===== src/rtl/vga_mon_pkg.sv =====
// Shared timing defaults, monitor state encoding and the CRC-16-CCITT byte step
// used by the VGA sync monitor.
package vga_mon_pkg;

  localparam int unsigned H_VISIBLE_DEF = 640;
  localparam int unsigned H_FRONT_DEF   = 16;
  localparam int unsigned H_SYNC_DEF    = 96;
  localparam int unsigned H_BACK_DEF    = 48;
  localparam int unsigned V_VISIBLE_DEF = 480;
  localparam int unsigned V_FRONT_DEF   = 10;
  localparam int unsigned V_SYNC_DEF    = 2;
  localparam int unsigned V_BACK_DEF    = 33;

  localparam logic [15:0] CRC_INIT = 16'hFFFF;
  localparam logic [15:0] CRC_POLY = 16'h1021;

  typedef enum logic [1:0] {
    HUNT,
    ACQUIRE,
    LOCKED
  } mon_state_e;

  function automatic int unsigned h_total(input int unsigned vis, input int unsigned front,
                                          input int unsigned sync, input int unsigned back);
    return vis + front + sync + back;
  endfunction

  function automatic int unsigned v_total(input int unsigned vis, input int unsigned front,
                                          input int unsigned sync, input int unsigned back);
    return vis + front + sync + back;
  endfunction

  // MSB-first CRC-16-CCITT update over one byte.
  function automatic logic [15:0] crc16_ccitt_byte(input logic [15:0] crc, input logic [7:0] data);
    logic [15:0] c;
    c = crc ^ {data, 8'h00};
    for (int i = 0; i < 8; i++) begin
      c = c[15] ? ((c << 1) ^ CRC_POLY) : (c << 1);
    end
    return c;
  endfunction

endpackage


===== src/rtl/vga_mon_crc16.sv =====
// Running CRC-16-CCITT over a byte stream; init has priority over enable.
module vga_mon_crc16
  import vga_mon_pkg::*;
(
  input  logic        clk,
  input  logic        rst_n,
  input  logic        en_i,
  input  logic        init_i,
  input  logic [7:0]  data_i,
  output logic [15:0] crc_o
);

  logic [15:0] crc_q;

  always_ff @(posedge clk) begin
    if (!rst_n) begin
      crc_q <= CRC_INIT;
    end else if (init_i) begin
      crc_q <= CRC_INIT;
    end else if (en_i) begin
      crc_q <= crc16_ccitt_byte(crc_q, data_i);
    end
  end

  assign crc_o = crc_q;

endmodule


===== src/rtl/vga_sync_monitor.sv =====
// VGA sync checker: measures hsync/vsync timing, locks after clean frames, recovers
// de/px_x/px_y. Optional visible-pixel CRC is built when VGA_MON_RGB_CRC_EN is defined.
module vga_sync_monitor
  import vga_mon_pkg::*;
#(
  parameter int unsigned H_VISIBLE   = H_VISIBLE_DEF,
  parameter int unsigned H_FRONT     = H_FRONT_DEF,
  parameter int unsigned H_SYNC      = H_SYNC_DEF,
  parameter int unsigned H_BACK      = H_BACK_DEF,
  parameter int unsigned V_VISIBLE   = V_VISIBLE_DEF,
  parameter int unsigned V_FRONT     = V_FRONT_DEF,
  parameter int unsigned V_SYNC      = V_SYNC_DEF,
  parameter int unsigned V_BACK      = V_BACK_DEF,
  parameter bit          SYNC_POL    = 1'b0,
  parameter int unsigned LOCK_FRAMES = 2
) (
  input  logic        clk,
  input  logic        rst_n,
  input  logic        pix_en,
  input  logic        hsync,
  input  logic        vsync,
  input  logic [7:0]  rgb,
  output logic        locked,
  output logic        de,
  output logic [9:0]  px_x,
  output logic [9:0]  px_y,
  output logic        h_err,
  output logic        v_err,
  output logic [15:0] frame_cnt,
  output logic [7:0]  err_cnt,
  output logic [15:0] frame_crc
);

  localparam int unsigned H_TOTAL = h_total(H_VISIBLE, H_FRONT, H_SYNC, H_BACK);
  localparam int unsigned V_TOTAL = v_total(V_VISIBLE, V_FRONT, V_SYNC, V_BACK);

  localparam logic [10:0] H_LEAD_EXP  = 11'(H_TOTAL - 1);
  localparam logic [10:0] H_TRAIL_EXP = 11'(H_SYNC - 1);
  localparam logic [10:0] H_DE_FIRST  = 11'(H_SYNC + H_BACK);
  localparam logic [10:0] H_DE_LAST   = 11'(H_SYNC + H_BACK + H_VISIBLE - 1);
  localparam logic [9:0]  V_LEAD_EXP  = 10'(V_TOTAL - 1);
  localparam logic [9:0]  V_TRAIL_EXP = 10'(V_SYNC - 1);
  localparam logic [9:0]  V_DE_FIRST  = 10'(V_SYNC + V_BACK);
  localparam logic [9:0]  V_DE_LAST   = 10'(V_SYNC + V_BACK + V_VISIBLE - 1);
  localparam logic [3:0]  LOCK_N      = 4'(LOCK_FRAMES);

  logic [10:0] h_cnt_q, h_cnt_d;
  logic [9:0]  v_cnt_q, v_cnt_d;
  logic        hs_prev_q, vs_prev_q;
  mon_state_e  state_q;
  logic [3:0]  good_q;
  logic        locked_q, de_q, h_err_q, v_err_q;
  logic [9:0]  px_x_q, px_y_q;
  logic [15:0] frame_cnt_q;
  logic [7:0]  err_cnt_q;

  logic hs_act, vs_act, h_lead, h_trail, v_lead, v_trail;
  logic h_mis, v_mis, active, any_err, de_d;
  logic [9:0] px_x_d, px_y_d;

  always_comb begin
    // NOTE: every always_comb output gets a default first so no path can infer a latch.
    hs_act  = (hsync == SYNC_POL);
    vs_act  = (vsync == SYNC_POL);
    h_lead  = hs_act & ~hs_prev_q;
    h_trail = ~hs_act & hs_prev_q;
    v_lead  = h_lead & vs_act & ~vs_prev_q;
    v_trail = h_lead & ~vs_act & vs_prev_q;

    // Checks look at the count before this tick's update.
    h_mis = (h_lead && (h_cnt_q != H_LEAD_EXP)) || (h_trail && (h_cnt_q != H_TRAIL_EXP));
    v_mis = (v_lead && (v_cnt_q != V_LEAD_EXP)) || (v_trail && (v_cnt_q != V_TRAIL_EXP));

    h_cnt_d = (h_cnt_q == 11'h7FF) ? h_cnt_q : h_cnt_q + 11'd1;
    if (h_lead) h_cnt_d = '0;

    v_cnt_d = v_cnt_q;
    if (v_lead)      v_cnt_d = '0;
    else if (h_lead) v_cnt_d = (v_cnt_q == 10'h3FF) ? v_cnt_q : v_cnt_q + 10'd1;

    de_d = (h_cnt_d >= H_DE_FIRST) && (h_cnt_d <= H_DE_LAST) &&
           (v_cnt_d >= V_DE_FIRST) && (v_cnt_d <= V_DE_LAST);
    px_x_d = '0;
    px_y_d = '0;
    if (de_d) begin
      px_x_d = 10'(h_cnt_d - H_DE_FIRST);
      px_y_d = v_cnt_d - V_DE_FIRST;
    end

    active  = (state_q != HUNT);
    any_err = active & (h_mis | v_mis);
  end

  always_ff @(posedge clk) begin
    if (!rst_n) begin
      h_cnt_q     <= '0;
      v_cnt_q     <= '0;
      hs_prev_q   <= 1'b0;
      vs_prev_q   <= 1'b0;
      state_q     <= HUNT;
      good_q      <= '0;
      locked_q    <= 1'b0;
      de_q        <= 1'b0;
      px_x_q      <= '0;
      px_y_q      <= '0;
      h_err_q     <= 1'b0;
      v_err_q     <= 1'b0;
      frame_cnt_q <= '0;
      err_cnt_q   <= '0;
    end else begin
      // NOTE: sequential state uses non-blocking assignments only, so every register
      // samples the pre-edge values regardless of statement order.
      h_err_q <= 1'b0;
      v_err_q <= 1'b0;
      if (pix_en) begin
        hs_prev_q <= hs_act;
        if (h_lead) vs_prev_q <= vs_act;
        h_cnt_q <= h_cnt_d;
        v_cnt_q <= v_cnt_d;
        de_q    <= de_d;
        px_x_q  <= px_x_d;
        px_y_q  <= px_y_d;
        h_err_q <= active & h_mis;
        v_err_q <= active & v_mis;
        if (v_lead && active) frame_cnt_q <= frame_cnt_q + 16'd1;

        if (any_err) begin
          if (state_q == LOCKED && err_cnt_q != 8'hFF) err_cnt_q <= err_cnt_q + 8'd1;
          state_q  <= HUNT;
          locked_q <= 1'b0;
        end else if (v_lead) begin
          case (state_q)
            HUNT: begin
              state_q <= ACQUIRE;
              good_q  <= '0;
            end
            ACQUIRE: begin
              good_q <= good_q + 4'd1;
              if (good_q + 4'd1 == LOCK_N) begin
                state_q  <= LOCKED;
                locked_q <= 1'b1;
              end
            end
            default: ;
          endcase
        end
      end
    end
  end

`ifdef VGA_MON_RGB_CRC_EN
  logic [15:0] crc_run;
  logic [15:0] frame_crc_q;

  vga_mon_crc16 u_crc (
    .clk    (clk),
    .rst_n  (rst_n),
    .en_i   (pix_en & de_d),
    .init_i (pix_en & v_lead),
    .data_i (rgb),
    .crc_o  (crc_run)
  );

  always_ff @(posedge clk) begin
    if (!rst_n)                frame_crc_q <= '0;
    else if (pix_en && v_lead) frame_crc_q <= crc_run;
  end

  assign frame_crc = frame_crc_q;
`else
  logic unused_rgb;
  assign unused_rgb = ^rgb;
  assign frame_crc  = '0;
`endif

  assign locked    = locked_q;
  assign de        = de_q;
  assign px_x      = px_x_q;
  assign px_y      = px_y_q;
  assign h_err     = h_err_q;
  assign v_err     = v_err_q;
  assign frame_cnt = frame_cnt_q;
  assign err_cnt   = err_cnt_q;

endmodule


===== config.mk =====
export PLATFORM = ihp-sg13g2
export DESIGN_NAME = vga_sync_monitor
export DESIGN_NICKNAME = d
export VERILOG_FILES = /design/src/rtl/vga_mon_pkg.sv /design/src/rtl/vga_mon_crc16.sv /design/src/rtl/vga_sync_monitor.sv
export SDC_FILE = /design/constraint.sdc
export NUM_CORES = 1
export LEC_CHECK = 0
export ABC_AREA = 1
export BUFFER_PORTS_ARGS = -buffer_cell sg13g2_buf_2
export CAP_MARGIN = 10
export CORE_MARGIN = 30
export CORE_UTILIZATION = 50
export CTS_CLUSTER_DIAMETER = 50
export DETAILED_ROUTE_END_ITERATION = 10
export GPL_TIMING_DRIVEN = 0
export PLACE_DENSITY = 0.72
export SLEW_MARGIN = 20
export SYNTH_ARGS = -nofsm -noshare
export SYNTH_HDL_FRONTEND = slang
export SYNTH_SLANG_ARGS = --single-unit
export TNS_END_PERCENT = 10

===== constraint.sdc =====
create_clock -name clk -period 2.15 [get_ports clk]
set_clock_uncertainty 0.2 [all_clocks]
set_input_delay 0.3225 -clock clk [delete_from_list [all_inputs] [get_ports clk]]
set_output_delay 0.3225 -clock clk [all_outputs]
set_load 0.005 [all_outputs]

==> results of run 1 <==
==> state kept, by name, indices dropped and copies added, names as in the netlist <==
| signal | flops |
|---|---|
| de | 1 |
| err_cnt | 8 |
| frame_cnt | 16 |
| good_q | 4 |
| h_cnt_q | 11 |
| h_err | 1 |
| hs_prev_q | 1 |
| locked | 1 |
| px_x | 10 |
| px_y | 9 |
| state_q | 2 |
| v_cnt_q | 10 |
| v_err | 1 |
| vs_prev_q | 1 |
==> kinds of logic after synthesis <==
kind of cell    Yosys count  synth area share, %
flops                    76                 48.7
simple gates            283                 30.9
compound gates           67                 8.10
buf+inv                  96                 8.45
other cells               2                0.190
xor+xnor                 19                 3.61
==> Yosys cell counts <==
cell	number	area [sq um]
and2_1	4	36.3
nor2_2	9	98.0
nor2b_1	9	81.6
nand2b_1	5	45.4
xnor2_1	12	174
nor2_1	57	414
a21o_1	2	25.4
xor2_1	7	102
dfrbpq_1	76	3720
tiehi	1	7.26
nor4_1	3	32.7
nand2_2	6	65.3
nand2_1	115	835
nand3_1	25	227
tielo	1	7.26
o21ai_1	42	381
nor3_2	5	81.6
inv_4	1	10.9
nand3b_1	1	12.7
or2_1	1	9.07
buf_8	2	47.2
buf_4	2	29.0
nor3_1	25	227
a21oi_1	21	191
nand4_1	17	185
and3_1	1	12.7
buf_1	29	210
a22oi_1	2	21.7
inv_1	59	321
buf_2	3	27.2
==> report_power, final <==
| part | total (W) | internal (W) | switching [W] |
|---|---|---|---|
| Combinational | 0.000131 | 0.0000430 | 0.0000882 |
| Clock | 0.000936 | 0.000566 | 0.000370 |
| Sequential | 0.00193 | 0.00192 | 0.00000330 |
| Total | 0.00299 | 0.00253 | 0.000461 |
==> cells in the final DEF (no fill, tap or decap), types with 6 or more instances in the layout <==
cell type  instances
nand2_1          103
nand2_2           18
nor3_1            24
buf_2             55
buf_1             93
nor3_2             6
o21ai_1           42
nand3_1           25
xnor2_1           12
a21oi_1           17
tiehi             76
inv_1             62
nand4_1           17
tielo             17
xor2_1             7
dfrbpq_1          72
buf_4              6
nor2_1            53
buf_8             20
nor2_2            13
nor2b_1            8
==> worst max-delay path: cells and delay by family (launching register included) <==
kind                   cells  cell delay [ps]
AND/OR/NAND/NOR           12             1160
buffers and inverters      3              350
flip-flops                 1              170
AO/OA/AOI/OAI              1              120
==> routing by layer <==
layer	part of all wire, %	routed length (um)	track usage [%]	up-vias
Metal5	0.24	38	0	-
Metal4	4.1	655	0	4
Metal1	-	-	-	2174
Metal3	42	6700	9.95	124
Metal2	54	8520	15.9	1728
==> layout make-up <==
cell class              instances  area share [%]
inverters                      60            3.37
multi-input cells             369            33.8
clock buffers                  17            3.96
repair buffers                123            11.0
flip-flops and latches         76            37.7
tie cells                      93            6.82
clock inverters                 4           0.220
plain buffers                  36            3.19
==> worst paths after layout <==
kind | startpoint | endpoint | slack (ps)
hold / removal | vsync | vs_prev_q | 60
setup reg to reg | v_cnt_q[4] | px_x[2] | 10
setup / recovery | v_cnt_q[4] | px_x[2] | 10
hold reg to reg | px_x[1] | px_x[1] | 90
==> what timing repair did <==
action | CTS | global route
hold buffers | 1 | 0
pin swaps | 13 | 27
gates resized for setup | 18 | 26
setup buffers | 43 | 23
setup endpoints to repair | 22 | 27
hold endpoints to repair | 1 | 0
==> per-stage QoR <==
step                worst slack, ps  instances
CTS                            3.83        761
floorplan                       171        634
global placement               -173        683
detailed placement             -514        697
finish                         15.0        778
global route                   -124        778
==> summary.md, run 1 <==
| Metric | Value |
|---|---|
| Critical path type | `reg2reg` |
| Worst EP required | `2150 ps` |
| Max Transition Viols Final | `0` |
| Grt ovf | `0` |
| Yosys cell types | `30` |
| DRT iter0 DRCs | `177` |
| CP max FO | `8` |
| Row cnt | `32` |
| Clock tree from TritonCTS | `done` |
| DRT antenna net count | `0` |
| ANT cells | `0` |
| Multi-input logic area | `3350 sq um` |
| Starting Density | `between 50% and 60%` |
| CTS Buf Count | `17` |
| Worst-margin pin slew | `between 200 and 300 ps` |
| Net total in the final layout | `a little under 800` |
| CP Cell Sequence | `buf_2 > buf_2 > nor2b_1 > nand3_1 > nor2_2 > nor2b_2 > nor2_2 > nor2_2 > nand3_1 > nand2_2 > nand3_1 > nand3_1 > nor2_2 > buf_4 > nand2_2 > o21ai_1` |
| Seq cells post-synth | `76` |
| Clk Latency, worst-skew pair | `340 ps` |
| Final HPWL DP | `12100 um` |
| Tot GR Track Use | `6.32%` |
| Initial antenna violation count | `0` |
| Design Area, Final | `about 9900 sq um` |
| Fin util | `66.4%` |
| Critical path launch point type | `register` |
| Setup TNS | `0 ps` |
| Clock slew seen by the registers of the worst setup and hold paths | `40 ps` |
| Max frequency | `468 MHz` |
| Hold Path Depth | `4` |
| VDD IR max | `0.00643 V` |
| Synthesis Warnings | `1` |
| Die Ht | `around 180 um` |
| CP endpoint kind | `register` |
| RSZ-0062 raised after global routing | `yes` |
| Pwr dens | `302 nW/um^2` |
| DR WL/cell | `~20 um` |
| Endpoints failing setup | `0` |
| Placer Congestion | `between 0.5 and 0.6` |
| Die width | `184 um` |
| Avg Cell Area, Syn | `14.1 sq um` |
| R2R depth | `16` |
| Fillers | `773` |
| Fraction of layout cells with a size suffix above 1 | `16.7%` |
| Seq/Total Area, Yosys | `48.7%` |
| Final hold vios | `0` |
| Status | `complete, but fails checks` |
| Post-place instance area | `around 8800 sq um` |
| Hold Path Class | `in2reg` |
| Global-route wire length before repair | `around 24000 um` |
| Synth Instances | `543` |
| # DRC | `0` |
| Post-route minimum period | `2140 ps` |
| Vias | `between 4k and 5k` |
| Wirelength, routed | `between 15000 and 20000 um` |
| Htree depth | `4` |
| Max-fanout violation count | `1` |
| Failing checks | `fanout limit` |
| # Taps | `0` |
| LEAKAGE | `around 360 nW` |
| IO Port Bufs | `between 40 and 50` |
| Critical path arrival | `2130 ps` |
| Final period utilization | `99.3%` |
| Clock Sinks | `76` |
| Reg area | `3730 sq um` |
| I/O pin count | `77` |
| Slew HR | `approximately nine tenths` |
| Clk buf depth | `2` |
| Tot Pwr | `0.00299 W` |
| 1st-pass router iterations | `4` |
| CP max stage cell | `dfrbpq_1` |
| Netlist Area Pre-Place | `~7600 sq um` |
| Max Cap Viol | `0` |
| WHS | `62.0 ps` |
| Root buf cell | `buf_4` |
| Vias in the first global route | `around 3.9k` |
| Die ar. | `about 34000 sq um` |
| Pin count of the biggest net entering global routing | `17` |
| Core area | `14900 sq um` |
| Layout area overhead | `29.6%` |
| CP max stage delay | `170 ps` |
| Vias per cell | `approximately 5.2` |
Power figures use the tool's default switching activity.
==> inputs of run 2 (changes only) <==
--- a/config.mk
+++ b/config.mk
@@ -8,12 +8,14 @@
 export ABC_AREA = 1
 export BUFFER_PORTS_ARGS = -buffer_cell sg13g2_buf_2
 export CAP_MARGIN = 10
+export CELL_PAD_IN_SITES_DETAIL_PLACEMENT = 1
+export CELL_PAD_IN_SITES_GLOBAL_PLACEMENT = 2
 export CORE_MARGIN = 30
-export CORE_UTILIZATION = 50
+export CORE_UTILIZATION = 36
 export CTS_CLUSTER_DIAMETER = 50
 export DETAILED_ROUTE_END_ITERATION = 10
 export GPL_TIMING_DRIVEN = 0
-export PLACE_DENSITY = 0.72
+export PLACE_DENSITY = 0.81
 export SLEW_MARGIN = 20
 export SYNTH_ARGS = -nofsm -noshare
 export SYNTH_HDL_FRONTEND = slang
==> run 2 against run 1 <==
Compared with the run above: the run ends with fanout limit, setup timing unresolved; via count grew 0.17%; non-clock buffer count up 7; critical path depth increased by 1; routed wire length is 17% higher; largest cell class unchanged; worst setup slack got worse by 120 ps; clock power rose by 71%; global-route usage is 0.50 points lower; register-to-register slack worse by 120 ps; sequential cell count stayed put; count of clock-buffer cells in the layout unchanged; first-iteration DRC count shrank 31%; cell count up 0.90%.
==> summary.md, run 2 (synthesized netlist as in run 1, its figures left out) <==
| Metric | Value |
|---|---|
| Max frequency | `444 MHz (-5.2%)` |
| Grt ovf | `0 (unchanged)` |
| Final cell count without fillers | `785 (+0.90%)` |
| Clock tree from TritonCTS | `done` |
| Die Ht | `206 um (+12%)` |
| I/O pin count | `77 (unchanged)` |
| Vias in the first global route | `4297 (+9.2%)` |
| Multi-input logic area | `3350 sq um (+0.16%)` |
| Vias per cell | `5.14 (-0.72%)` |
| Starting Density | `36.6% (-15 points)` |
| Most common cell after layout, fill and taps aside | `nand2_1` |
| Htree depth | `4 (unchanged)` |
| RSZ-0062 raised after global routing | `yes` |
| Pwr dens | `355 nW/um^2 (+18%)` |
| Wirelength, routed | `18600 um (+17%)` |
| Clk buf depth | `2 (unchanged)` |
| LEAKAGE | `631 nW (+74%)` |
| R2R Path Start | `hs_prev_q` |
| Vias | `4037 (+0.17%)` |
| IO Port Bufs | `49 (unchanged)` |
| Die width | `206 um (+12%)` |
| DRT iter0 DRCs | `123 (-31%)` |
| Max reg flops | `16 (unchanged)` |
| Tot GR Track Use | `5.82% (-0.50 points)` |
| Fillers | `1543 (+100%)` |
| Row cnt | `38 (+19%)` |
| Final HPWL DP | `14100 um (+16%)` |
| Core area | `20900 sq um (+40%)` |
| Endpoints failing setup | `15 (+15)` |
| Placer Congestion | `0.526 (+2.7%)` |
| CP endpoint kind | `register` |
| R2R depth | `17 (+1)` |
| Final setup margin | `-102 ps (-117 ps)` |
| 1st-pass router iterations | `4 (unchanged)` |
| Flop2flop setup slack | `-100 ps (-120 ps)` |
| Clock slew seen by the registers of the worst setup and hold paths | `30 ps (about the same)` |
| Max Transition Viols Final | `0 (unchanged)` |
| Worst-margin pin slew | `246 ps (-17.4 ps)` |
| Final hold vios | `0 (unchanged)` |
| Net total in the final layout | `796 (+0.89%)` |
| Placed cells | `697 (unchanged)` |
| Clock Sinks | `76 (unchanged)` |
| # DRC | `0 (unchanged)` |
| DR WL/cell | `23.7 um (+16%)` |
| Reg area | `3730 sq um (about the same)` |
| CP Capture Point | `px_x[5]` |
| Root buf cell | `buf_8` |
| Hold Path Class | `in2reg` |
| Critical path type | `reg2reg` |
| Max Cap Viol | `0 (unchanged)` |
| Die ar. | `42300 sq um (+25%)` |
| ANT cells | `0 (unchanged)` |
| Status | `complete, but fails checks` |
| Fraction of layout cells with a size suffix above 1 | `16.9% (+0.23 points)` |
| CP max FO | `8 (unchanged)` |
| Pin count of the biggest net entering global routing | `17 (unchanged)` |
| Critical path arrival | `2230 ps (+100 ps)` |
| Critical path launch point type | `register` |
| CP Launch Point | `hs_prev_q` |
| Global-route wire length before repair | `28000 um (+15%)` |
| Post-route minimum period | `2250 ps (+117 ps)` |
| Commonest cells after routing, fill and taps aside | `nand2_1, buf_1, tiehi` |
| Final period utilization | `105% (+5.4 points)` |
| Slew HR | `90.2% (+0.70 points)` |
| DRT antenna net count | `0 (unchanged)` |
| Layout area overhead | `35.1%` |
| Worst EP required | `2120 ps (-30 ps)` |
| Max-fanout violation count | `1 (unchanged)` |
| Clk Latency, worst-skew pair | `290 ps (-50 ps)` |
| Initial antenna violation count | `0 (unchanged)` |
| # Taps | `0 (unchanged)` |
| VDD IR max | `0.00611 V (-5.0%)` |
| CTS Buf Count | `17 (unchanged)` |
| FF-to-FF End | `px_x[5]` |
| Failing checks | `fanout limit, setup timing` |
| Place WS | `-575 ps (-61.4 ps)` |
run 2: area by class of cell:
type / count / share of cell area, %
clock inverters: 4 / 0.211
inverters: 60 / 3.23
multi-input cells: 369 / 32.5
flip-flops and latches: 76 / 36.1
plain buffers: 36 / 3.06
repair buffers: 130 / 11.1
tie cells: 93 / 6.54
clock buffers: 17 / 7.26
run 2: critical path, cell delays in order, from the launching register on:
cell and delay, ps:
dfrbpq_2 190, nor2_2 100, buf_2 110, nand2_2 70, nor2_2 140, xor2_1 100, o21ai_1 140, nand3_1 180
buf_1 120, nor2_2 100, nand2_2 70, nand2_2 40, nand3_1 90, nor2_2 120, buf_8 110, buf_16 70
nand4_1 110, nand2_1 60
run 2: stage by stage:
stage / instance area [sq um] / utilization [%] / hold WS (ps) / setup TNS, ps / power (W)
floorplan: 8300 / - / 75.3 / 0 / 0.00202
global placement: 8750 / 41.9 / 77.9 / -5480 / 0.00204
detailed placement: 8850 / 42.3 / 83.1 / -9910 / 0.00205
CTS: 9950 / 47.6 / 5.26 / 0 / 0.00368
global route: 10300 / 49.4 / 9.34 / -3900 / 0.00378
finish: 10300 / 49.4 / 18.1 / -993 / 0.00367
run 2: layer usage:
layer	up-vias	track usage, %	routed length, um
Metal5	-	0	0
Metal2	1787	15.0	10500
Metal4	0	0.0935	420
Metal3	62	8.88	7720
Metal1	2188	-	-
run 2: how the worst min path moves through the flow:
stage | slack [ps] | depth (start not counted) | from | end
2_1_floorplan | 80 | 2 | good_q[1] | good_q[1]
3_3_place_gp | 80 | 2 | px_x[1] | px_x[1]
3_5_place_dp | 80 | 2 | px_x[3] | px_x[3]
4_1_cts | 5 | 2 | hsync | hs_prev_q
5_1_grt | 9 | 2 | hsync | hs_prev_q
6_report | 20 | 2 | hsync | hs_prev_q
run 2: timing repair:
| item | in CTS | in global routing |
|---|---|---|
| pin swaps | 14 | 25 |
| gates resized for setup | 18 | 33 |
| endpoints found under the setup margin | 23 | 28 |
| setup buffers | 37 | 33 |
| hold buffers | 0 | 0 |
run 2: where the power goes:
group	internal (W)	switching (W)
sequential	0.00192	0.00000395
combinational	0.0000437	0.0000924
clock	0.00112	0.000485
==> inputs of run 3 (changes only) <==
--- a/config.mk
+++ b/config.mk
@@ -5,16 +5,14 @@
 export SDC_FILE = /design/constraint.sdc
 export NUM_CORES = 1
 export LEC_CHECK = 0
-export ABC_AREA = 1
 export BUFFER_PORTS_ARGS = -buffer_cell sg13g2_buf_2
 export CAP_MARGIN = 10
 export CELL_PAD_IN_SITES_DETAIL_PLACEMENT = 1
 export CELL_PAD_IN_SITES_GLOBAL_PLACEMENT = 2
 export CORE_MARGIN = 30
-export CORE_UTILIZATION = 36
+export CORE_UTILIZATION = 37
 export CTS_CLUSTER_DIAMETER = 50
 export DETAILED_ROUTE_END_ITERATION = 10
-export GPL_TIMING_DRIVEN = 0
 export PLACE_DENSITY = 0.81
 export SLEW_MARGIN = 20
 export SYNTH_ARGS = -nofsm -noshare
==> run 3 against run 2 <==
Compared with the run above: via count is 1.1% higher; total power is 0.30% lower; count of clock-buffer cells in the layout stayed put; sequential share of layout area is 0.58 points higher; cell count is 7.4% lower; largest cell class is now multi-input combinational cells; clock power hardly changed; first-iteration DRC count is 49% higher; the run ends with fanout limit unresolved; core utilization is 2.8 points lower.
==> summary.md, run 3 <==
| Metric | Value |
|---|---|
| Status | `complete, but fails checks` |
| Clock tree from TritonCTS | `done` |
| Failing checks | `fanout limit` |
| Clock Sinks | `76 (unchanged)` |
| Avg Cell Area, Syn | `15.0 sq um (+6.8%)` |
| Max-fanout violation count | `1 (unchanged)` |
| Global-route wire length before repair | `28200 um (+0.64%)` |
| Pin count of the biggest net entering global routing | `17 (unchanged)` |
| Yosys cell types | `34 (+13%)` |
| VDD IR max | `0.0116 V (+89%)` |
| Post-synth top area share | `45.8% (-2.9 points)` |
| Die Ht | `208 um (+1.2%)` |
| Final HPWL DP | `14300 um (+1.7%)` |
| Htree depth | `4 (unchanged)` |
| Net total in the final layout | `738 (-7.3%)` |
| 1st-pass router iterations | `4 (unchanged)` |
| Top FF cell, synth | `dfrbpq_1` |
| Hold Path Depth | `2 (unchanged)` |
| Max reg flops | `16 (unchanged)` |
| Max Cap Viol | `0 (unchanged)` |
| Fillers | `1572 (+1.9%)` |
| Worst path bufs/invs | `4 (unchanged)` |
| DR WL/cell | `24.7 um (+4.3%)` |
| Max frequency | `491 MHz (+11%)` |
| Root buf cell | `buf_8` |
| Fin util | `46.6% (-2.8 points)` |
| Commonest cells after routing, fill and taps aside | `tiehi, dfrbpq_1, buf_1` |
| CP Cell Sequence | `nor2b_2 > buf_2 > and3_1 > a221oi_1 > buf_2 > nor3_2 > nand4_1 > a221oi_1 > nand3_1 > buf_4 > buf_8 > o21ai_1` |
| Grt ovf | `0 (unchanged)` |
| Post-route minimum period | `2040 ps (-215 ps)` |
| CP max stage cell | `dfrbpq_1` |
| Die ar. | `43400 sq um (+2.5%)` |
| Delay-heaviest family, CP | `simple AND/OR/NAND/NOR gates` |
| Max Transition Viols Final | `0 (unchanged)` |
| Initial antenna violation count | `0 (unchanged)` |
| # Taps | `0 (unchanged)` |
| CP max FO | `8 (unchanged)` |
| Pwr dens | `360 nW/um^2 (+1.4%)` |
| Worst-margin pin slew | `366 ps (+120 ps)` |
| Synth area leaders | `dfrbpq_1, nor2_1, nand2_1` |
| Vias in the first global route | `4410 (+2.6%)` |
| Critical path type | `reg2reg` |
| Multi-input logic area | `3740 sq um (+11%)` |
| Cell count along the critical path | `12 (-5)` |
| Hold Path Class | `in2reg` |
| CTS Buf Count | `17 (unchanged)` |
| DRT antenna net count | `0 (unchanged)` |
| Clk buf depth | `2 (unchanged)` |
| Core area | `21800 sq um (+4.3%)` |
| Seq/Total Area, Yosys | `45.8% (-2.9 points)` |
| Placer Congestion | `0.529 (+0.49%)` |
| LEAKAGE | `703 nW (+12%)` |
| IO Port Bufs | `51 (+4.1%)` |
| I/O pin count | `77 (unchanged)` |
| Critical path arrival | `2010 ps (-220 ps)` |
| Most common cell after layout, fill and taps aside | `tiehi` |
| Tot GR Track Use | `5.71% (-0.11 points)` |
| Final hold vios | `0 (unchanged)` |
| Clock slew seen by the registers of the worst setup and hold paths | `30 ps (about the same)` |
| Vias | `4083 (+1.1%)` |
| Tot Pwr | `0.00366 W (-0.30%)` |
| Seq cells post-synth | `76 (unchanged)` |
| Wirelength, routed | `18000 um (-3.4%)` |
| CP endpoint kind | `register` |
| Clk Latency, worst-skew pair | `300 ps (about the same)` |
| # DRC | `0 (unchanged)` |
| Slew HR | `85.4% (-4.8 points)` |
| Row cnt | `39 (+2.6%)` |
| Layout area overhead | `24.9%` |
| Reg area | `3720 sq um (about the same)` |
| Endpoints failing setup | `0 (-15)` |
| Vias per cell | `5.62 (+9.2%)` |
| Dominant cell by count in the synthesized netlist | `dfrbpq_1` |
| DRT iter0 DRCs | `183 (+49%)` |
| R2R depth | `12 (-5)` |
| Critical path launch point type | `register` |
| Starting Density | `37.3% (+0.72 points)` |
| Worst EP required | `2120 ps (about the same)` |
| CP max stage delay | `220 ps (+30 ps)` |
| Final period utilization | `94.8% (-10 points)` |
| Fraction of layout cells with a size suffix above 1 | `12.7% (-4.3 points)` |
| Synth area leader | `dfrbpq_1` |
| Die width | `208 um (+1.2%)` |
| Synthesis Warnings | `1 (unchanged)` |
| Synth cell count leaders | `dfrbpq_1, nor2_1, nand2_1` |
| ANT cells | `0 (unchanged)` |
| Netlist Area Pre-Place | `8130 sq um (+6.4%)` |
| Synth Instances | `541 (-0.37%)` |
## run 3: repair_timing
action,in CTS,in global routing
setup buffers,2,6
gates resized for setup,1,6
endpoints found under the hold margin,0,0
pin swaps,1,8
endpoints found under the setup margin,13,19
hold buffers,0,0
## run 3: per-stage QoR
| stage | setup TNS, ps | std cells | worst slack, ps | hold slack, ps | cell area [sq um] |
|---|---|---|---|---|---|
| after global placement | -1030 | 698 | -83.9 | 71.8 | 9280 |
| after floorplan | 0 | 632 | 22.9 | 69.7 | 8790 |
| after global routing | -15.8 | 727 | -10.4 | 40.7 | 10200 |
| after CTS | 0 | 721 | 31.9 | 31.7 | 10100 |
| after detailed placement | -1440 | 698 | -118 | 75.7 | 9280 |
| final | 0 | 727 | 113 | 39.1 | 10200 |
## run 3: path summary, 6_finish.rpt
path                   from  endpoint  slack, ps
setup reg to reg  hs_prev_q   px_y[7]        110
setup / recovery  hs_prev_q   px_y[7]        110
hold reg to reg     px_x[8]   px_x[8]         80
hold / removal       pix_en     v_err         40
## run 3: layout make-up
type	count	area share, %
clock buffers	17	7.38
inverters	19	1.02
clock inverters	4	0.214
flip-flops and latches	76	36.7
tie cells	93	6.65
multi-input cells	383	36.8
repair buffers	135	11.2
## run 3: report_power, final
group          internal [W]  switching (W)
sequential          0.00193     0.00000595
combinational     0.0000388      0.0000935
clock               0.00112       0.000475
total               0.00308       0.000574
## run 3: worst register-to-register path: stages (launching register included)
cell      delay (ps)
dfrbpq_1         220
nor2b_2          120
buf_2            130
and3_1           130
a221oi_1         100
buf_2            120
nor3_2           100
nand4_1          190
a221oi_1         210
nand3_1          120
buf_4            110
buf_8             80
o21ai_1           90
## run 3: kinds of logic (layout without fill, tap and decap cells)
kind of cell | count (synthesis) | count (layout) | share of synthesized area [%]
buffers and inverters | 80 | 175 | 8.35
other | 2 | 93 | 0.179
flip-flops | 76 | 76 | 45.8
AO/OA/AOI/OAI | 93 | 93 | 11.4
AND/OR/NAND/NOR | 256 | 256 | 28.0
XOR/XNOR | 29 | 29 | 5.18
multiplexers | 5 | 5 | 1.12
## run 3: per-layer routing
layer   GRT usage [%]  wire [um]  up-vias
Metal1              -          -     2163
Metal2           14.4      10200     1879
Metal3           9.00       7650       41
Metal4              0        153        0
Metal5              0          0        -
